File: src/rtl/loader_pkg.sv
// loader_pkg: shared state encoding, word width and default base address
// for the program loader and the processor PC reset value.
package loader_pkg;
    localparam int WORD_W = 16;
    localparam logic [WORD_W-1:0] DEFAULT_BASE_ADDR = 16'h0000;
    typedef enum logic [2:0] {IDLE, LOAD, CHECK, DONE, ERR} state_e;
endpackage

File: src/rtl/loader_addr_counter.sv
// loader_addr_counter: loadable RAM write address and accepted-word counter,
// with 16-bit wrap on the address and an image-size limit compare.
module loader_addr_counter
    import loader_pkg::*;
#(
    parameter logic [WORD_W-1:0] BASE_ADDR = DEFAULT_BASE_ADDR,
    parameter int                MAX_WORDS = 1024
) (
    input  logic              clk,
    input  logic              reset,
    input  logic              load_i,
    input  logic              inc_i,
    output logic [WORD_W-1:0] addr_o,
    output logic [WORD_W-1:0] count_o,
    output logic              at_limit_o
);
    localparam logic [WORD_W-1:0] LIMIT = WORD_W'(MAX_WORDS - 1);
    logic [WORD_W-1:0] addr_q, addr_d, count_q, count_d;
    always_comb begin
        addr_d  = load_i ? BASE_ADDR : inc_i ? addr_q + 16'd1 : addr_q;
        count_d = load_i ? '0 : inc_i ? count_q + 16'd1 : count_q;
    end
    always_ff @(posedge clk) begin
        if (reset) begin
            addr_q  <= BASE_ADDR;
            count_q <= '0;
        end else begin
            addr_q  <= addr_d;
            count_q <= count_d;
        end
    end
    assign addr_o     = addr_q;
    assign count_o    = count_q;
    assign at_limit_o = count_q == LIMIT;
endmodule

File: src/rtl/program_loader.sv
// program_loader: streams host words into the RAM write port and holds the CPU
// in reset until an image is loaded. LOADER_CHECKSUM_EN adds a trailing checksum beat.
module program_loader
    import loader_pkg::*;
#(
    parameter logic [WORD_W-1:0] BASE_ADDR = DEFAULT_BASE_ADDR,
    parameter int                MAX_WORDS = 1024,
    parameter int                DATA_W    = WORD_W
) (
    input  logic              clk,
    input  logic              reset,
    input  logic              start,
    input  logic              host_valid,
    input  logic [DATA_W-1:0] host_word,
    input  logic              host_last,
    output logic              host_ready,
    output logic              ram_wrEN,
    output logic [WORD_W-1:0] ram_write_address,
    output logic [DATA_W-1:0] ram_write_value,
    output logic              cpu_hold,
    output logic              load_done,
    output logic              load_error,
    output logic [WORD_W-1:0] word_count
);
`ifdef LOADER_CHECKSUM_EN
    localparam state_e LAST_NEXT = CHECK;
`else
    localparam state_e LAST_NEXT = DONE;
`endif
    state_e            state_q, state_d;
    logic              accept, data_beat, ctr_load, at_limit;
    logic [WORD_W-1:0] addr, wr_addr_q, wr_addr_d;
    logic [DATA_W-1:0] wr_val_q, wr_val_d;
    logic              wr_en_q, wr_en_d, hold_q, hold_d, done_q, done_d, err_q, err_d;
    assign host_ready = state_q == LOAD || state_q == CHECK;
    assign accept     = host_valid & host_ready;
    assign data_beat  = accept & (state_q == LOAD);
    assign ctr_load   = start & ~host_ready;
    loader_addr_counter #(.BASE_ADDR(BASE_ADDR), .MAX_WORDS(MAX_WORDS)) u_ctr (
        .clk       (clk),
        .reset     (reset),
        .load_i    (ctr_load),
        .inc_i     (data_beat),
        .addr_o    (addr),
        .count_o   (word_count),
        .at_limit_o(at_limit)
    );
`ifdef LOADER_CHECKSUM_EN
    logic [DATA_W-1:0] sum_q, sum_d;
    assign sum_d = ctr_load ? '0 : data_beat ? sum_q + host_word : sum_q;
    always_ff @(posedge clk) sum_q <= reset ? '0 : sum_d;
`endif
    always_comb begin
        state_d = state_q;
        if (ctr_load) state_d = LOAD;
        else if (data_beat) state_d = host_last ? LAST_NEXT : at_limit ? ERR : LOAD;
`ifdef LOADER_CHECKSUM_EN
        else if (accept) state_d = host_word == sum_q ? DONE : ERR;
`endif
        wr_en_d   = data_beat;
        wr_addr_d = data_beat ? addr : wr_addr_q;
        wr_val_d  = data_beat ? host_word : wr_val_q;
        // Release only once DONE is already registered, so the final write pulse precedes it.
        done_d    = state_q == DONE && state_d == DONE;
        hold_d    = ~done_d;
        err_d     = state_d == ERR;
    end
    always_ff @(posedge clk) begin
        if (reset) begin
            state_q   <= IDLE;
            wr_en_q   <= 1'b0;
            wr_addr_q <= BASE_ADDR;
            wr_val_q  <= '0;
            hold_q    <= 1'b1;
            done_q    <= 1'b0;
            err_q     <= 1'b0;
        end else begin
            state_q   <= state_d;
            wr_en_q   <= wr_en_d;
            wr_addr_q <= wr_addr_d;
            wr_val_q  <= wr_val_d;
            hold_q    <= hold_d;
            done_q    <= done_d;
            err_q     <= err_d;
        end
    end
    assign ram_wrEN          = wr_en_q;
    assign ram_write_address = wr_addr_q;
    assign ram_write_value   = wr_val_q;
    assign cpu_hold          = hold_q;
    assign load_done         = done_q;
    assign load_error        = err_q;
endmodule
File: config.mk
export PLATFORM = asap7
export DESIGN_NAME = program_loader
export DESIGN_NICKNAME = d
export VERILOG_FILES = /design/src/rtl/loader_pkg.sv /design/src/rtl/loader_addr_counter.sv /design/src/rtl/program_loader.sv
export SDC_FILE = /design/constraint.sdc
export NUM_CORES = 1
export LEC_CHECK = 0
export BUFFER_PORTS_ARGS = -buffer_cell BUFx4_ASAP7_75t_R
export CORE_ASPECT_RATIO = 0.9
export CORE_MARGIN = 1
export CORE_UTILIZATION = 40
export CORNER = BC
export CTS_CLUSTER_DIAMETER = 20
export DETAILED_ROUTE_END_ITERATION = 7
export GPL_ROUTABILITY_DRIVEN = 1
export PLACE_DENSITY = 0.63
export SLEW_MARGIN = 20
export SYNTH_ARGS = -nofsm -noshare
export SYNTH_HDL_FRONTEND = slang
export SYNTH_SLANG_ARGS = --single-unit
File: constraint.sdc
# times in ps, capacitances in fF
create_clock -name clk -period 180 [get_ports clk]
set_input_delay 36 -clock clk [delete_from_list [all_inputs] [get_ports clk]]
set_output_delay 36 -clock clk [all_outputs]
set_load 1 [all_outputs]
==> flow_results.xml, run 1 <==
<?xml version="1.0" encoding="UTF-8"?>
<metrics>
  <group name="placed_design">
    <metric name="dp_hpwl" unit="um">612</metric>
    <metric name="io_buffers" unit="">73</metric>
    <metric name="place_congestion" unit="">0.517</metric>
  </group>
  <group name="yosys">
    <metric name="yosys.area_share.xor_xnor" unit="%">3.66</metric>
    <metric name="mappedNetlistArea" unit="um2">43.8</metric>
    <metric name="ys_warn_count" unit="">1</metric>
    <metric name="ys_seq_elements" unit="">71</metric>
    <metric name="avgSynthCellArea" unit="um2">0.131</metric>
    <metric name="syn-instance-count" unit="">335</metric>
    <metric name="synth-seq-area-share" unit="%">47.2</metric>
    <metric name="synthSimpleGateAreaFrac" unit="%">25.1</metric>
    <metric name="synth_comb_area_leader" unit="">simple AND/OR/NAND/NOR gates</metric>
    <metric name="synth.lib_cells_used.distinct" unit="">25</metric>
    <metric name="synth.net_count" unit="">356</metric>
    <metric name="compound_gate_fraction_of_synth_area" unit="%">14.8</metric>
    <metric name="synthAdderAreaFrac" unit="%">0</metric>
  </group>
  <group name="finish">
    <metric name="antenna_cells_inserted" unit="">0</metric>
    <metric name="most-common-layout-cells" unit="">BUFx4 (81), DFFHQNx1 (70), INVx1 (57)</metric>
    <metric name="final.fill_count" unit="">579</metric>
    <metric name="drive_above_1_share" unit="%">50.1</metric>
    <metric name="layout.cells.most_common" unit="">BUFx4</metric>
    <metric name="postLayoutCoreUtil" unit="%">55.3</metric>
    <metric name="design.final.nets" unit="">471</metric>
    <metric name="area_growth" unit="%">34.4</metric>
  </group>
  <group name="timing">
    <metric name="setup_viol" unit="">13</metric>
    <metric name="final_max_slew_viol_count" unit="">0</metric>
    <metric name="clock.fmax" unit="MHz">5180</metric>
    <metric name="timing_worst_slew_pin_value" unit="ps">59.7</metric>
    <metric name="hold_vio_cnt_final" unit="">0</metric>
    <metric name="final.setup.tns" unit="ps">-54.4</metric>
    <metric name="unrepaired_setup_endpoints_after_global_routing" unit="">yes</metric>
    <metric name="skew" unit="ps">2.99</metric>
    <metric name="worst_hold_slack" unit="ps">2.71</metric>
    <metric name="setup_ws" unit="ps">-13.0</metric>
    <metric name="relSlewSlack" unit="%">81.3</metric>
    <metric name="final.period_utilization" unit="%">107</metric>
    <metric name="post-route-min-period" unit="ps">193</metric>
  </group>
  <group name="power">
    <metric name="p_per_area" unit="nW/um2">23200</metric>
    <metric name="worst_ir_drop_vdd" unit="uV">8630</metric>
    <metric name="power_leakage" unit="nW">43.3</metric>
  </group>
  <group name="clock_tree">
    <metric name="htreeDepth" unit="">3</metric>
    <metric name="cts_tree" unit="">done</metric>
    <metric name="clock-root-buffer" unit="">BUFx4</metric>
    <metric name="cts-buffers-inserted" unit="">9</metric>
    <metric name="clock_sink_count" unit="">71</metric>
    <metric name="clkSlewWorstSetupHoldPaths" unit="ps">18</metric>
    <metric name="cts_hold_buffers" unit="">0</metric>
    <metric name="max_clock_buf_depth" unit="">2</metric>
    <metric name="latest_clock_arrival_within_the_worst_skew_pair" unit="ps">47</metric>
  </group>
  <group name="routing">
    <metric name="drtIter0Drc" unit="">51</metric>
    <metric name="detail-route-antenna-nets" unit="">0</metric>
    <metric name="routed_wl" unit="um">828</metric>
    <metric name="num_vias" unit="">3186</metric>
    <metric name="route.m3.wl" unit="um">360</metric>
    <metric name="m2_length" unit="um">356</metric>
    <metric name="drt-wirelength-per-cell" unit="um">1.57</metric>
    <metric name="drcViolationCount" unit="">0</metric>
    <metric name="vias_per_cell" unit="">6.05</metric>
    <metric name="drtPass1Iterations" unit="">4</metric>
    <metric name="wl_m4" unit="um">65</metric>
  </group>
  <group name="status">
    <metric name="status" unit="">finished, violations left</metric>
    <metric name="failed_checks" unit="">setup timing</metric>
  </group>
  <group name="grt">
    <metric name="grt_pass1_wl" unit="um">1340</metric>
    <metric name="track_usage" unit="%">6.77</metric>
    <metric name="vias_in_the_first_global_route" unit="">2986</metric>
    <metric name="grt_max_degree" unit="">39</metric>
    <metric name="congestion_overflow_gr" unit="">0</metric>
  </group>
  <group name="setup_path">
    <metric name="critPathMaxStageDelay" unit="ps">40</metric>
    <metric name="cp_max_fo" unit="">3</metric>
    <metric name="critPathCaptureType" unit="">primary output</metric>
    <metric name="critPathKind" unit="">reg2out</metric>
    <metric name="cp_top_family" unit="">flip-flops</metric>
    <metric name="critPathBufInv" unit="">3</metric>
    <metric name="crit_chain" unit="">BUFx3, XOR2x2, NAND2x2, INVx2, BUFx6f</metric>
    <metric name="crit_path_top_delay_cell" unit="">DFFHQNx1</metric>
    <metric name="critPathArrivalTime" unit="ps">157</metric>
    <metric name="timing.critical_path.from_type" unit="">flop</metric>
    <metric name="required_time_of_the_critical_path" unit="ps">144</metric>
  </group>
  <group name="floorplanning">
    <metric name="die_height" unit="um">11.9</metric>
    <metric name="core_region_area" unit="um2">107</metric>
    <metric name="floorplan.die_area" unit="um2">156</metric>
    <metric name="chipWidth" unit="um">13.0</metric>
    <metric name="floorplan.rows" unit="">36</metric>
    <metric name="floorplan.initialDensity" unit="%">41.1</metric>
    <metric name="design.portCount" unit="">74</metric>
  </group>
  <group name="flow_run">
    <metric name="timing.max_cap.violations" unit="">0</metric>
  </group>
  <group name="hold_path">
    <metric name="timing.hold.worst.class" unit="">in2reg</metric>
  </group>
</metrics>
[report_power, final]
group          switching [mW]  internal (mW)  total (mW)
Clock                   0.208          0.301       0.509
Combinational          0.0906          0.121       0.212
Sequential            0.00901          0.636       0.645
Total                   0.308           1.06        1.37
[cell usage after synthesis]
master | count | area [um2]
AND3x1 | 17 | 1.49
AOI211x1 | 1 | 0.175
BUFx2 | 17 | 1.24
OR5x1 | 6 | 0.700
BUFx3 | 1 | 0.0875
AO31x2 | 1 | 0.233
XNOR2x2 | 5 | 0.802
AO21x1 | 3 | 0.262
AND4x1 | 1 | 0.102
XOR2x2 | 5 | 0.802
NAND2x1 | 30 | 2.62
OA211x2 | 33 | 3.85
INVx1 | 59 | 2.58
OR4x2 | 2 | 0.233
OR4x1 | 11 | 1.12
NOR2x1 | 3 | 0.262
DFFHQNx1 | 71 | 20.7
BUFx6f | 1 | 0.146
AND2x2 | 12 | 1.05
AO32x1 | 1 | 0.117
OAI21x1 | 11 | 1.28
OR3x1 | 16 | 1.40
OA21x2 | 1 | 0.102
OR2x2 | 23 | 2.01
AOI21x1 | 4 | 0.467
[what timing repair did]
| action | in CTS | in global routing |
|---|---|---|
| setup buffers | 6 | 4 |
| pin swaps | 14 | 7 |
| endpoints found under the hold margin | 0 | 0 |
| endpoints found under the setup margin | 18 | 21 |
| resized for setup | 7 | 1 |
[cells by family (layout without fill, tap and decap cells)]
group	after synthesis	count (layout)
compound gates	55	55
simple gates	121	121
flops	71	71
xor+xnor	10	10
buf+inv	78	198
[sequential cells by signal, indices dropped and copies added (netlist names)]
name and flops:
ram_wrEN 1, ram_write_address 16, state_q 3, ram_write_value 16, u_ctr.addr_o 16, cpu_hold 1
load_done 1, load_error 1, u_ctr.count_o 16
[area by class of cell]
| class | instances | area, um2 | area share (%) |
|---|---|---|---|
| clock buffers | 16 | 2.16 | 3.66 |
| inverters | 59 | 2.61 | 4.43 |
| multi-input cells | 186 | 19.2 | 32.6 |
| flip-flops and latches | 71 | 20.7 | 35.2 |
| well taps | 72 | 2.10 | 3.56 |
| repair buffers | 123 | 12.1 | 20.5 |
[final timing paths]
| check | from | end | slack, ps | depth (start not counted) |
|---|---|---|---|---|
| worst max-delay path | state_q[1] | host_ready | -13 | 5 |
| worst min register to register | u_ctr.count_o[14] | u_ctr.count_o[14] | 49 | 2 |
| worst min-delay path | reset | ram_write_address[1] | 3 | 2 |
| worst max register to register | u_ctr.count_o[3] | u_ctr.count_o[14] | -7 | 6 |
[per-layer routing]
metal	global-route usage, %	up-vias	part of all wire, %
M7	0	-	0
M6	0	0	0
M5	3.18	0	5.4
M4	2.57	58	7.9
M3	12.2	143	43
M2	15.5	1654	43
M1	-	1331	-
[per-stage QoR]
step,total power [mW],instances,cell area (um2),worst slack (ps)
2_1_floorplan,0.789,335,44.0,-21.8
5_1_grt,1.40,527,58.9,-18.8
4_1_cts,1.37,523,58.6,-13.9
6_report,1.37,527,58.9,-13.0
3_5_place_dp,0.870,501,55.6,-13.5
3_3_place_gp,0.869,501,55.6,-11.7
(Power assumes the default switching activity.)
==> inputs of run 2 (changes only) <==
--- a/config.mk
+++ b/config.mk
@@ -5,6 +5,7 @@
 export SDC_FILE = /design/constraint.sdc
 export NUM_CORES = 1
 export LEC_CHECK = 0
+export ABC_AREA = 1
 export BUFFER_PORTS_ARGS = -buffer_cell BUFx4_ASAP7_75t_R
 export CORE_ASPECT_RATIO = 0.9
 export CORE_MARGIN = 1
==> run 2 against run 1 <==
The run still ends with setup timing unresolved. Combinational power down 15%. Total power down 2.3%. Die area up 8.2%. Register-to-register slack about the same. Maximum frequency up 3.2%. Flip-flop and latch count unchanged. Setup slack better by 6.0 ps. Sequential power down 2%. Critical endpoint is now u_ctr.count_o[6]. Largest cell class is now multi-input gates. Largest power group unchanged.
==> flow_results.xml, run 2 <==
<?xml version="1.0" encoding="UTF-8"?>
<metrics>
  <group name="status">
    <metric name="status" unit="">finished, violations left</metric>
    <metric name="failed_checks" unit="">setup timing</metric>
  </group>
  <group name="floorplanning">
    <metric name="floorplan.die_area" unit="um2">168</metric>
    <metric name="die_height" unit="um">12.4</metric>
    <metric name="chipWidth" unit="um">13.6</metric>
    <metric name="floorplan.initialDensity" unit="%">40.8</metric>
    <metric name="design.portCount" unit="">74</metric>
    <metric name="core_region_area" unit="um2">118</metric>
    <metric name="floorplan.rows" unit="">38</metric>
  </group>
  <group name="setup_path">
    <metric name="critPathKind" unit="">reg2reg</metric>
    <metric name="timing.critical_path.from_type" unit="">flop</metric>
    <metric name="cp_max_fo" unit="">6</metric>
    <metric name="critPathCaptureType" unit="">flop</metric>
    <metric name="required_time_of_the_critical_path" unit="ps">219</metric>
    <metric name="critPathArrivalTime" unit="ps">226</metric>
  </group>
  <group name="yosys">
    <metric name="yosys.cell_count.top_type" unit="">INVx1</metric>
    <metric name="synth-seq-area-share" unit="%">43.0</metric>
    <metric name="synth.net_count" unit="">395</metric>
    <metric name="ys_seq_elements" unit="">71</metric>
    <metric name="mappedNetlistArea" unit="um2">48.1</metric>
    <metric name="synth_top_area_share" unit="%">43.0</metric>
    <metric name="synth.lib_cells_used.distinct" unit="">30</metric>
    <metric name="post_synth_main_area_contributors" unit="">DFFHQNx1 (43%), OA21x2 (9.5%), NOR2x1 (6.7%)</metric>
    <metric name="synth.largest_area_cell" unit="">DFFHQNx1</metric>
    <metric name="avgSynthCellArea" unit="um2">0.129</metric>
    <metric name="share_of_flip_flops_with_an_asynchronous_set_or_reset_after_synthesis" unit="%">0</metric>
    <metric name="syn-instance-count" unit="">374</metric>
    <metric name="ys_warn_count" unit="">1</metric>
    <metric name="synthFlopType" unit="">DFFHQNx1</metric>
    <metric name="synth.top_cells.by_count" unit="">INVx1 (72), DFFHQNx1 (71), OA21x2 (45), NOR2x1 (37), NAND2x1 (27)</metric>
  </group>
  <group name="power">
    <metric name="p_per_area" unit="nW/um2">21200</metric>
    <metric name="worst_ir_drop_vdd" unit="uV">6110</metric>
    <metric name="power_leakage" unit="nW">41.9</metric>
  </group>
  <group name="grt">
    <metric name="grt_max_degree" unit="">26</metric>
    <metric name="track_usage" unit="%">6.64</metric>
    <metric name="congestion_overflow_gr" unit="">0</metric>
    <metric name="grt_pass1_wl" unit="um">1410</metric>
    <metric name="vias_in_the_first_global_route" unit="">3092</metric>
  </group>
  <group name="timing">
    <metric name="timing_worst_slew_pin_value" unit="ps">51.5</metric>
    <metric name="worst_hold_slack" unit="ps">13.0</metric>
    <metric name="post-route-min-period" unit="ps">187</metric>
    <metric name="final_max_slew_viol_count" unit="">0</metric>
    <metric name="relSlewSlack" unit="%">83.9</metric>
    <metric name="setup_viol" unit="">7</metric>
    <metric name="final.period_utilization" unit="%">104</metric>
    <metric name="setup_ws" unit="ps">-7.00</metric>
    <metric name="unrepaired_setup_endpoints_after_global_routing" unit="">yes</metric>
    <metric name="hold_vio_cnt_final" unit="">0</metric>
    <metric name="clock.fmax" unit="MHz">5350</metric>
    <metric name="final.setup.tns" unit="ps">-29.2</metric>
    <metric name="skew" unit="ps">3.55</metric>
  </group>
  <group name="routing">
    <metric name="num_vias" unit="">3260</metric>
    <metric name="drtPass1Iterations" unit="">2</metric>
    <metric name="drt-wirelength-per-cell" unit="um">1.53</metric>
    <metric name="vias_per_cell" unit="">5.76</metric>
    <metric name="routed_wl" unit="um">866</metric>
    <metric name="detail-route-antenna-nets" unit="">0</metric>
    <metric name="drcViolationCount" unit="">0</metric>
    <metric name="drtIter0Drc" unit="">35</metric>
  </group>
  <group name="clock_tree">
    <metric name="clock-root-buffer" unit="">BUFx4</metric>
    <metric name="latest_clock_arrival_within_the_worst_skew_pair" unit="ps">48</metric>
    <metric name="clock_sink_count" unit="">71</metric>
    <metric name="max_clock_buf_depth" unit="">2</metric>
    <metric name="cts_hold_buffers" unit="">0</metric>
    <metric name="cts_tree" unit="">done</metric>
    <metric name="clkSlewWorstSetupHoldPaths" unit="ps">16</metric>
    <metric name="htreeDepth" unit="">3</metric>
    <metric name="cts-buffers-inserted" unit="">9</metric>
  </group>
  <group name="flow_run">
    <metric name="timing.max_cap.violations" unit="">0</metric>
  </group>
  <group name="placed_design">
    <metric name="preCtsSetupSlack" unit="ps">-14.3</metric>
    <metric name="cell_area_after_placement" unit="um2">59.5</metric>
    <metric name="dp_hpwl" unit="um">642</metric>
    <metric name="io_buffers" unit="">73</metric>
    <metric name="place_congestion" unit="">0.531</metric>
  </group>
  <group name="finish">
    <metric name="final.fill_count" unit="">624</metric>
    <metric name="design.final.nets" unit="">507</metric>
    <metric name="area_growth" unit="%">30.8</metric>
    <metric name="drive_above_1_share" unit="%">45.3</metric>
    <metric name="final_area" unit="um2">62.9</metric>
    <metric name="antenna_cells_inserted" unit="">0</metric>
    <metric name="most-common-layout-cells" unit="">BUFx4 (81), INVx1 (71), DFFHQNx1 (70)</metric>
    <metric name="layout.cells.most_common" unit="">BUFx4</metric>
  </group>
  <group name="hold_path">
    <metric name="timing.hold.worst.class" unit="">in2reg</metric>
  </group>
</metrics>
==> run 2: worst paths after layout <==
kind,start,to,slack [ps],cells after the start
worst min register to register,u_ctr.count_o[9],u_ctr.count_o[9],40,1
worst max register to register,state_q[0],u_ctr.count_o[6],-7,9
worst min-delay path,start,cpu_hold,13,3
worst max-delay path,state_q[0],u_ctr.count_o[6],-7,9
==> run 2: critical path, cell delays in order, from the launching register on <==
cell      delay (ps)
DFFHQNx2          46
BUFx3             17
NOR2x2            10
NAND2x2           20
NOR2x2            16
NAND2x2           15
INVx4             11
NAND2x2           11
OR2x2             18
AND2x4            14
==> run 2: cell type report <==
cell class | count | area (um2) | share of cell area, %
clock buffers | 15 | 2.20 | 3.50
well taps | 76 | 2.22 | 3.52
repair inverters | 1 | 0.0875 | 0.139
inverters | 77 | 3.56 | 5.65
repair buffers | 113 | 11.3 | 17.9
multi-input cells | 213 | 22.9 | 36.3
flip-flops and latches | 71 | 20.7 | 32.9
==> run 2: power by group <==
group          leakage, nW  switching (mW)  internal [mW]  total, mW
clock network         1.91           0.206          0.318      0.525
logic                 28.4          0.0797          0.101      0.181
registers             11.7         0.00787          0.622      0.630
total                 41.9           0.294           1.04       1.34
==> run 2: routing by layer <==
metal | part of all wire, % | track usage [%] | vias up | wire length [um]
M7 | 0 | 0 | - | 0
M4 | 11 | 3.53 | 42 | 96
M6 | 0 | 0 | 0 | 0
M5 | 3.5 | 2.10 | 0 | 30
M3 | 42 | 11.3 | 152 | 360
M2 | 44 | 16.0 | 1683 | 378
M1 | - | - | 1383 | -
==> run 2: what timing repair did <==
| action | CTS | global route |
|---|---|---|
| endpoints found under the setup margin | 2 | 47 |
| pin swaps | 11 | 7 |
| gates cloned | 0 | 1 |
| resized for setup | 6 | 3 |
| setup buffers | 4 | 5 |
==> run 2: per-stage QoR <==
step	total power [mW]	std cells	util, %
2_1_floorplan	0.761	374	-
3_3_place_gp	0.823	542	50.5
3_5_place_dp	0.823	542	50.5
4_1_cts	1.34	560	52.8
5_1_grt	1.37	566	53.3
6_report	1.34	566	53.3
==> run 2: kinds of logic (layout without fill, tap and decap cells) <==
family	count (synthesis)	after routing	synth area share, %
compound gates	91	91	19.8
buf+inv	90	206	9.94
flops	71	71	43.0
simple gates	122	122	27.2
==> inputs of run 3 (changes only) <==
--- a/config.mk
+++ b/config.mk
@@ -9,12 +9,12 @@
 export BUFFER_PORTS_ARGS = -buffer_cell BUFx4_ASAP7_75t_R
 export CORE_ASPECT_RATIO = 0.9
 export CORE_MARGIN = 1
-export CORE_UTILIZATION = 40
+export CORE_UTILIZATION = 35
 export CORNER = BC
 export CTS_CLUSTER_DIAMETER = 20
 export DETAILED_ROUTE_END_ITERATION = 7
 export GPL_ROUTABILITY_DRIVEN = 1
-export PLACE_DENSITY = 0.63
+export PLACE_DENSITY = 0.56
 export SLEW_MARGIN = 20
 export SYNTH_ARGS = -nofsm -noshare
 export SYNTH_HDL_FRONTEND = slang
==> run 3 against run 2 <==
The flow still finishes with violations (setup timing). Clock skew is 0.49 ps lower. Via count is 2.3% higher. Wire length is 8.0% higher. Largest cell class unchanged. Maximum frequency is 5.2% lower. Sequential share of layout area is 1.1 points lower. Total power is 1.2% higher.
==> flow_results.xml, run 3 (synthesis results as in run 2) <==
<?xml version="1.0" encoding="UTF-8"?>
<metrics>
  <group name="status">
    <metric name="status" unit="">finished, violations left</metric>
    <metric name="failed_checks" unit="">setup timing</metric>
  </group>
  <group name="power">
    <metric name="fin_total_pwr" unit="mW">1.35</metric>
    <metric name="worst_ir_drop_vdd" unit="uV">6050</metric>
    <metric name="power_leakage" unit="nW">44.3</metric>
    <metric name="p_per_area" unit="nW/um2">20800</metric>
  </group>
  <group name="setup_path">
    <metric name="cp_max_fo" unit="">2</metric>
    <metric name="crit_path_top_delay_cell" unit="">DFFHQNx2</metric>
    <metric name="worst_r2r_startpoint" unit="">state_q[2]</metric>
    <metric name="crit_chain" unit="">BUFx6f, INVx2, AO21x1, BUFx3, NOR2x1, BUFx4f</metric>
    <metric name="critPathBufInv" unit="">4</metric>
    <metric name="critPathCaptureType" unit="">primary output</metric>
    <metric name="r2r_setup_slack" unit="ps">-6</metric>
    <metric name="critPathKind" unit="">reg2out</metric>
    <metric name="timing.critical_path.from_type" unit="">flop</metric>
    <metric name="critPathArrivalTime" unit="ps">161</metric>
    <metric name="cp_top_family" unit="">buffers and inverters</metric>
    <metric name="worstRegToRegCells" unit="">10</metric>
    <metric name="critPathMaxStageDelay" unit="ps">45</metric>
    <metric name="reg2reg_to" unit="">u_ctr.addr_o[9]</metric>
    <metric name="required_time_of_the_critical_path" unit="ps">144</metric>
  </group>
  <group name="timing">
    <metric name="worst_hold_slack" unit="ps">7.83</metric>
    <metric name="relSlewSlack" unit="%">87.2</metric>
    <metric name="setup_ws" unit="ps">-17.3</metric>
    <metric name="hold_vio_cnt_final" unit="">0</metric>
    <metric name="timing_worst_slew_pin_value" unit="ps">41.0</metric>
    <metric name="skew" unit="ps">3.06</metric>
    <metric name="post-route-min-period" unit="ps">197</metric>
    <metric name="unrepaired_setup_endpoints_after_global_routing" unit="">yes</metric>
    <metric name="setup_viol" unit="">16</metric>
    <metric name="final_max_slew_viol_count" unit="">0</metric>
    <metric name="final.period_utilization" unit="%">110</metric>
    <metric name="clock.fmax" unit="MHz">5070</metric>
  </group>
  <group name="finish">
    <metric name="fin_cells" unit="">585</metric>
    <metric name="multi_input_comb_area" unit="um2">23.1</metric>
    <metric name="most-common-layout-cells" unit="">BUFx4 (81), INVx1 (70), DFFHQNx1 (70)</metric>
    <metric name="register_area" unit="um2">20.7</metric>
    <metric name="layout.cells.most_common" unit="">BUFx4</metric>
    <metric name="antenna_cells_inserted" unit="">0</metric>
    <metric name="final.fill_count" unit="">704</metric>
    <metric name="area_growth" unit="%">35.2</metric>
    <metric name="drive_above_1_share" unit="%">47.3</metric>
    <metric name="design.final.nets" unit="">521</metric>
  </group>
  <group name="clock_tree">
    <metric name="htreeDepth" unit="">3</metric>
    <metric name="cts_tree" unit="">done</metric>
    <metric name="clkSlewWorstSetupHoldPaths" unit="ps">18</metric>
    <metric name="clock-root-buffer" unit="">BUFx4</metric>
    <metric name="clock_sink_count" unit="">71</metric>
    <metric name="latest_clock_arrival_within_the_worst_skew_pair" unit="ps">47</metric>
    <metric name="cts-buffers-inserted" unit="">9</metric>
    <metric name="max_clock_buf_depth" unit="">2</metric>
  </group>
  <group name="hold_path">
    <metric name="timing.hold.worst.class" unit="">in2reg</metric>
    <metric name="min-delay-start" unit="">reset</metric>
    <metric name="min_to" unit="">ram_write_address[0]</metric>
    <metric name="worst_hold_path_cells" unit="">2</metric>
  </group>
  <group name="routing">
    <metric name="drtIter0Drc" unit="">24</metric>
    <metric name="wl_m4" unit="um">66</metric>
    <metric name="m2_length" unit="um">440</metric>
    <metric name="vias_per_cell" unit="">5.70</metric>
    <metric name="drtPass1Iterations" unit="">4</metric>
    <metric name="routed_wl" unit="um">935</metric>
    <metric name="drt-wirelength-per-cell" unit="um">1.60</metric>
    <metric name="detail-route-antenna-nets" unit="">0</metric>
    <metric name="drcViolationCount" unit="">0</metric>
    <metric name="route.m3.wl" unit="um">397</metric>
    <metric name="num_vias" unit="">3336</metric>
  </group>
  <group name="floorplanning">
    <metric name="floorplan.rows" unit="">40</metric>
    <metric name="design.portCount" unit="">74</metric>
    <metric name="core_region_area" unit="um2">133</metric>
    <metric name="die_height" unit="um">13.1</metric>
    <metric name="floorplan.die_area" unit="um2">188</metric>
    <metric name="floorplan.initialDensity" unit="%">36.2</metric>
    <metric name="chipWidth" unit="um">14.4</metric>
  </group>
  <group name="placed_design">
    <metric name="io_buffers" unit="">73</metric>
    <metric name="number_of_cells_in_the_design_after_placement" unit="">547</metric>
    <metric name="dp_hpwl" unit="um">669</metric>
    <metric name="preCtsSetupSlack" unit="ps">-9.33</metric>
    <metric name="place_congestion" unit="">0.534</metric>
  </group>
  <group name="grt">
    <metric name="vias_in_the_first_global_route" unit="">3146</metric>
    <metric name="congestion_overflow_gr" unit="">0</metric>
    <metric name="grt_pass1_wl" unit="um">1500</metric>
    <metric name="track_usage" unit="%">6.16</metric>
    <metric name="grt_max_degree" unit="">26</metric>
  </group>
  <group name="flow_run">
    <metric name="timing.max_cap.violations" unit="">0</metric>
  </group>
</metrics>
run 3: worst max path at each step:
stage	endpoint	slack, ps	cells past startpoint	startpoint
after floorplan	u_ctr.count_o[6]	-7	9	state_q[1]
after global placement	u_ctr.addr_o[13]	-8	9	host_valid
after detailed placement	u_ctr.addr_o[13]	-9	9	host_valid
after CTS	host_ready	-19	6	state_q[2]
after global routing	host_ready	-26	6	state_q[2]
final	host_ready	-17	6	state_q[0]
run 3: area by class of cell:
class	instances	area share, %
clock buffers	13	3.05
repair inverters	3	0.515
inverters	77	5.49
repair buffers	125	19.8
clock inverters	3	0.336
flip-flops and latches	71	31.8
well taps	80	3.58
multi-input cells	213	35.4
run 3: report_power, final:
part / internal [mW] / total (mW) / switching [mW]
sequential: 0.621 / 0.628 / 0.00773
combinational: 0.115 / 0.202 / 0.0868
clock: 0.295 / 0.520 / 0.225
total: 1.03 / 1.35 / 0.320
run 3: timing repair:
action                     CTS  global route
hold buffers                 0             0
pin swaps                    2             5
resized for setup            6            18
setup endpoints to repair    1            32
cloned                       0             3
setup buffers                5            14
run 3: per-stage QoR:
stage / area (um2) / utilization (%) / setup TNS, ps
CTS: 62.6 / 47.1 / -23.8
global route: 65.1 / 48.9 / -249
finish: 65.1 / 48.9 / -51.4
floorplan: 48.3 / - / -35.2
detailed placement: 59.8 / 45.0 / -41.0
global placement: 59.8 / 45.0 / -30.0
run 3: routing by layer:
| layer | GRT usage [%] | share of wire [%] | vias up |
|---|---|---|---|
| M2 | 14.9 | 47 | 1735 |
| M1 | - | - | 1411 |
| M4 | 2.93 | 7.1 | 44 |
| M6 | 0 | 0 | 0 |
| M7 | 0 | 0 | - |
| M3 | 10.5 | 42 | 146 |
| M5 | 2.16 | 3.2 | 0 |
run 3: worst reg2reg max path, delay by kind of cell (launching register included):
kind	cells	stage delay [ps]
AOI/OAI and AO/OA	4	55
buffers and inverters	5	63
DFF	1	41
and+or+nand+nor	1	18
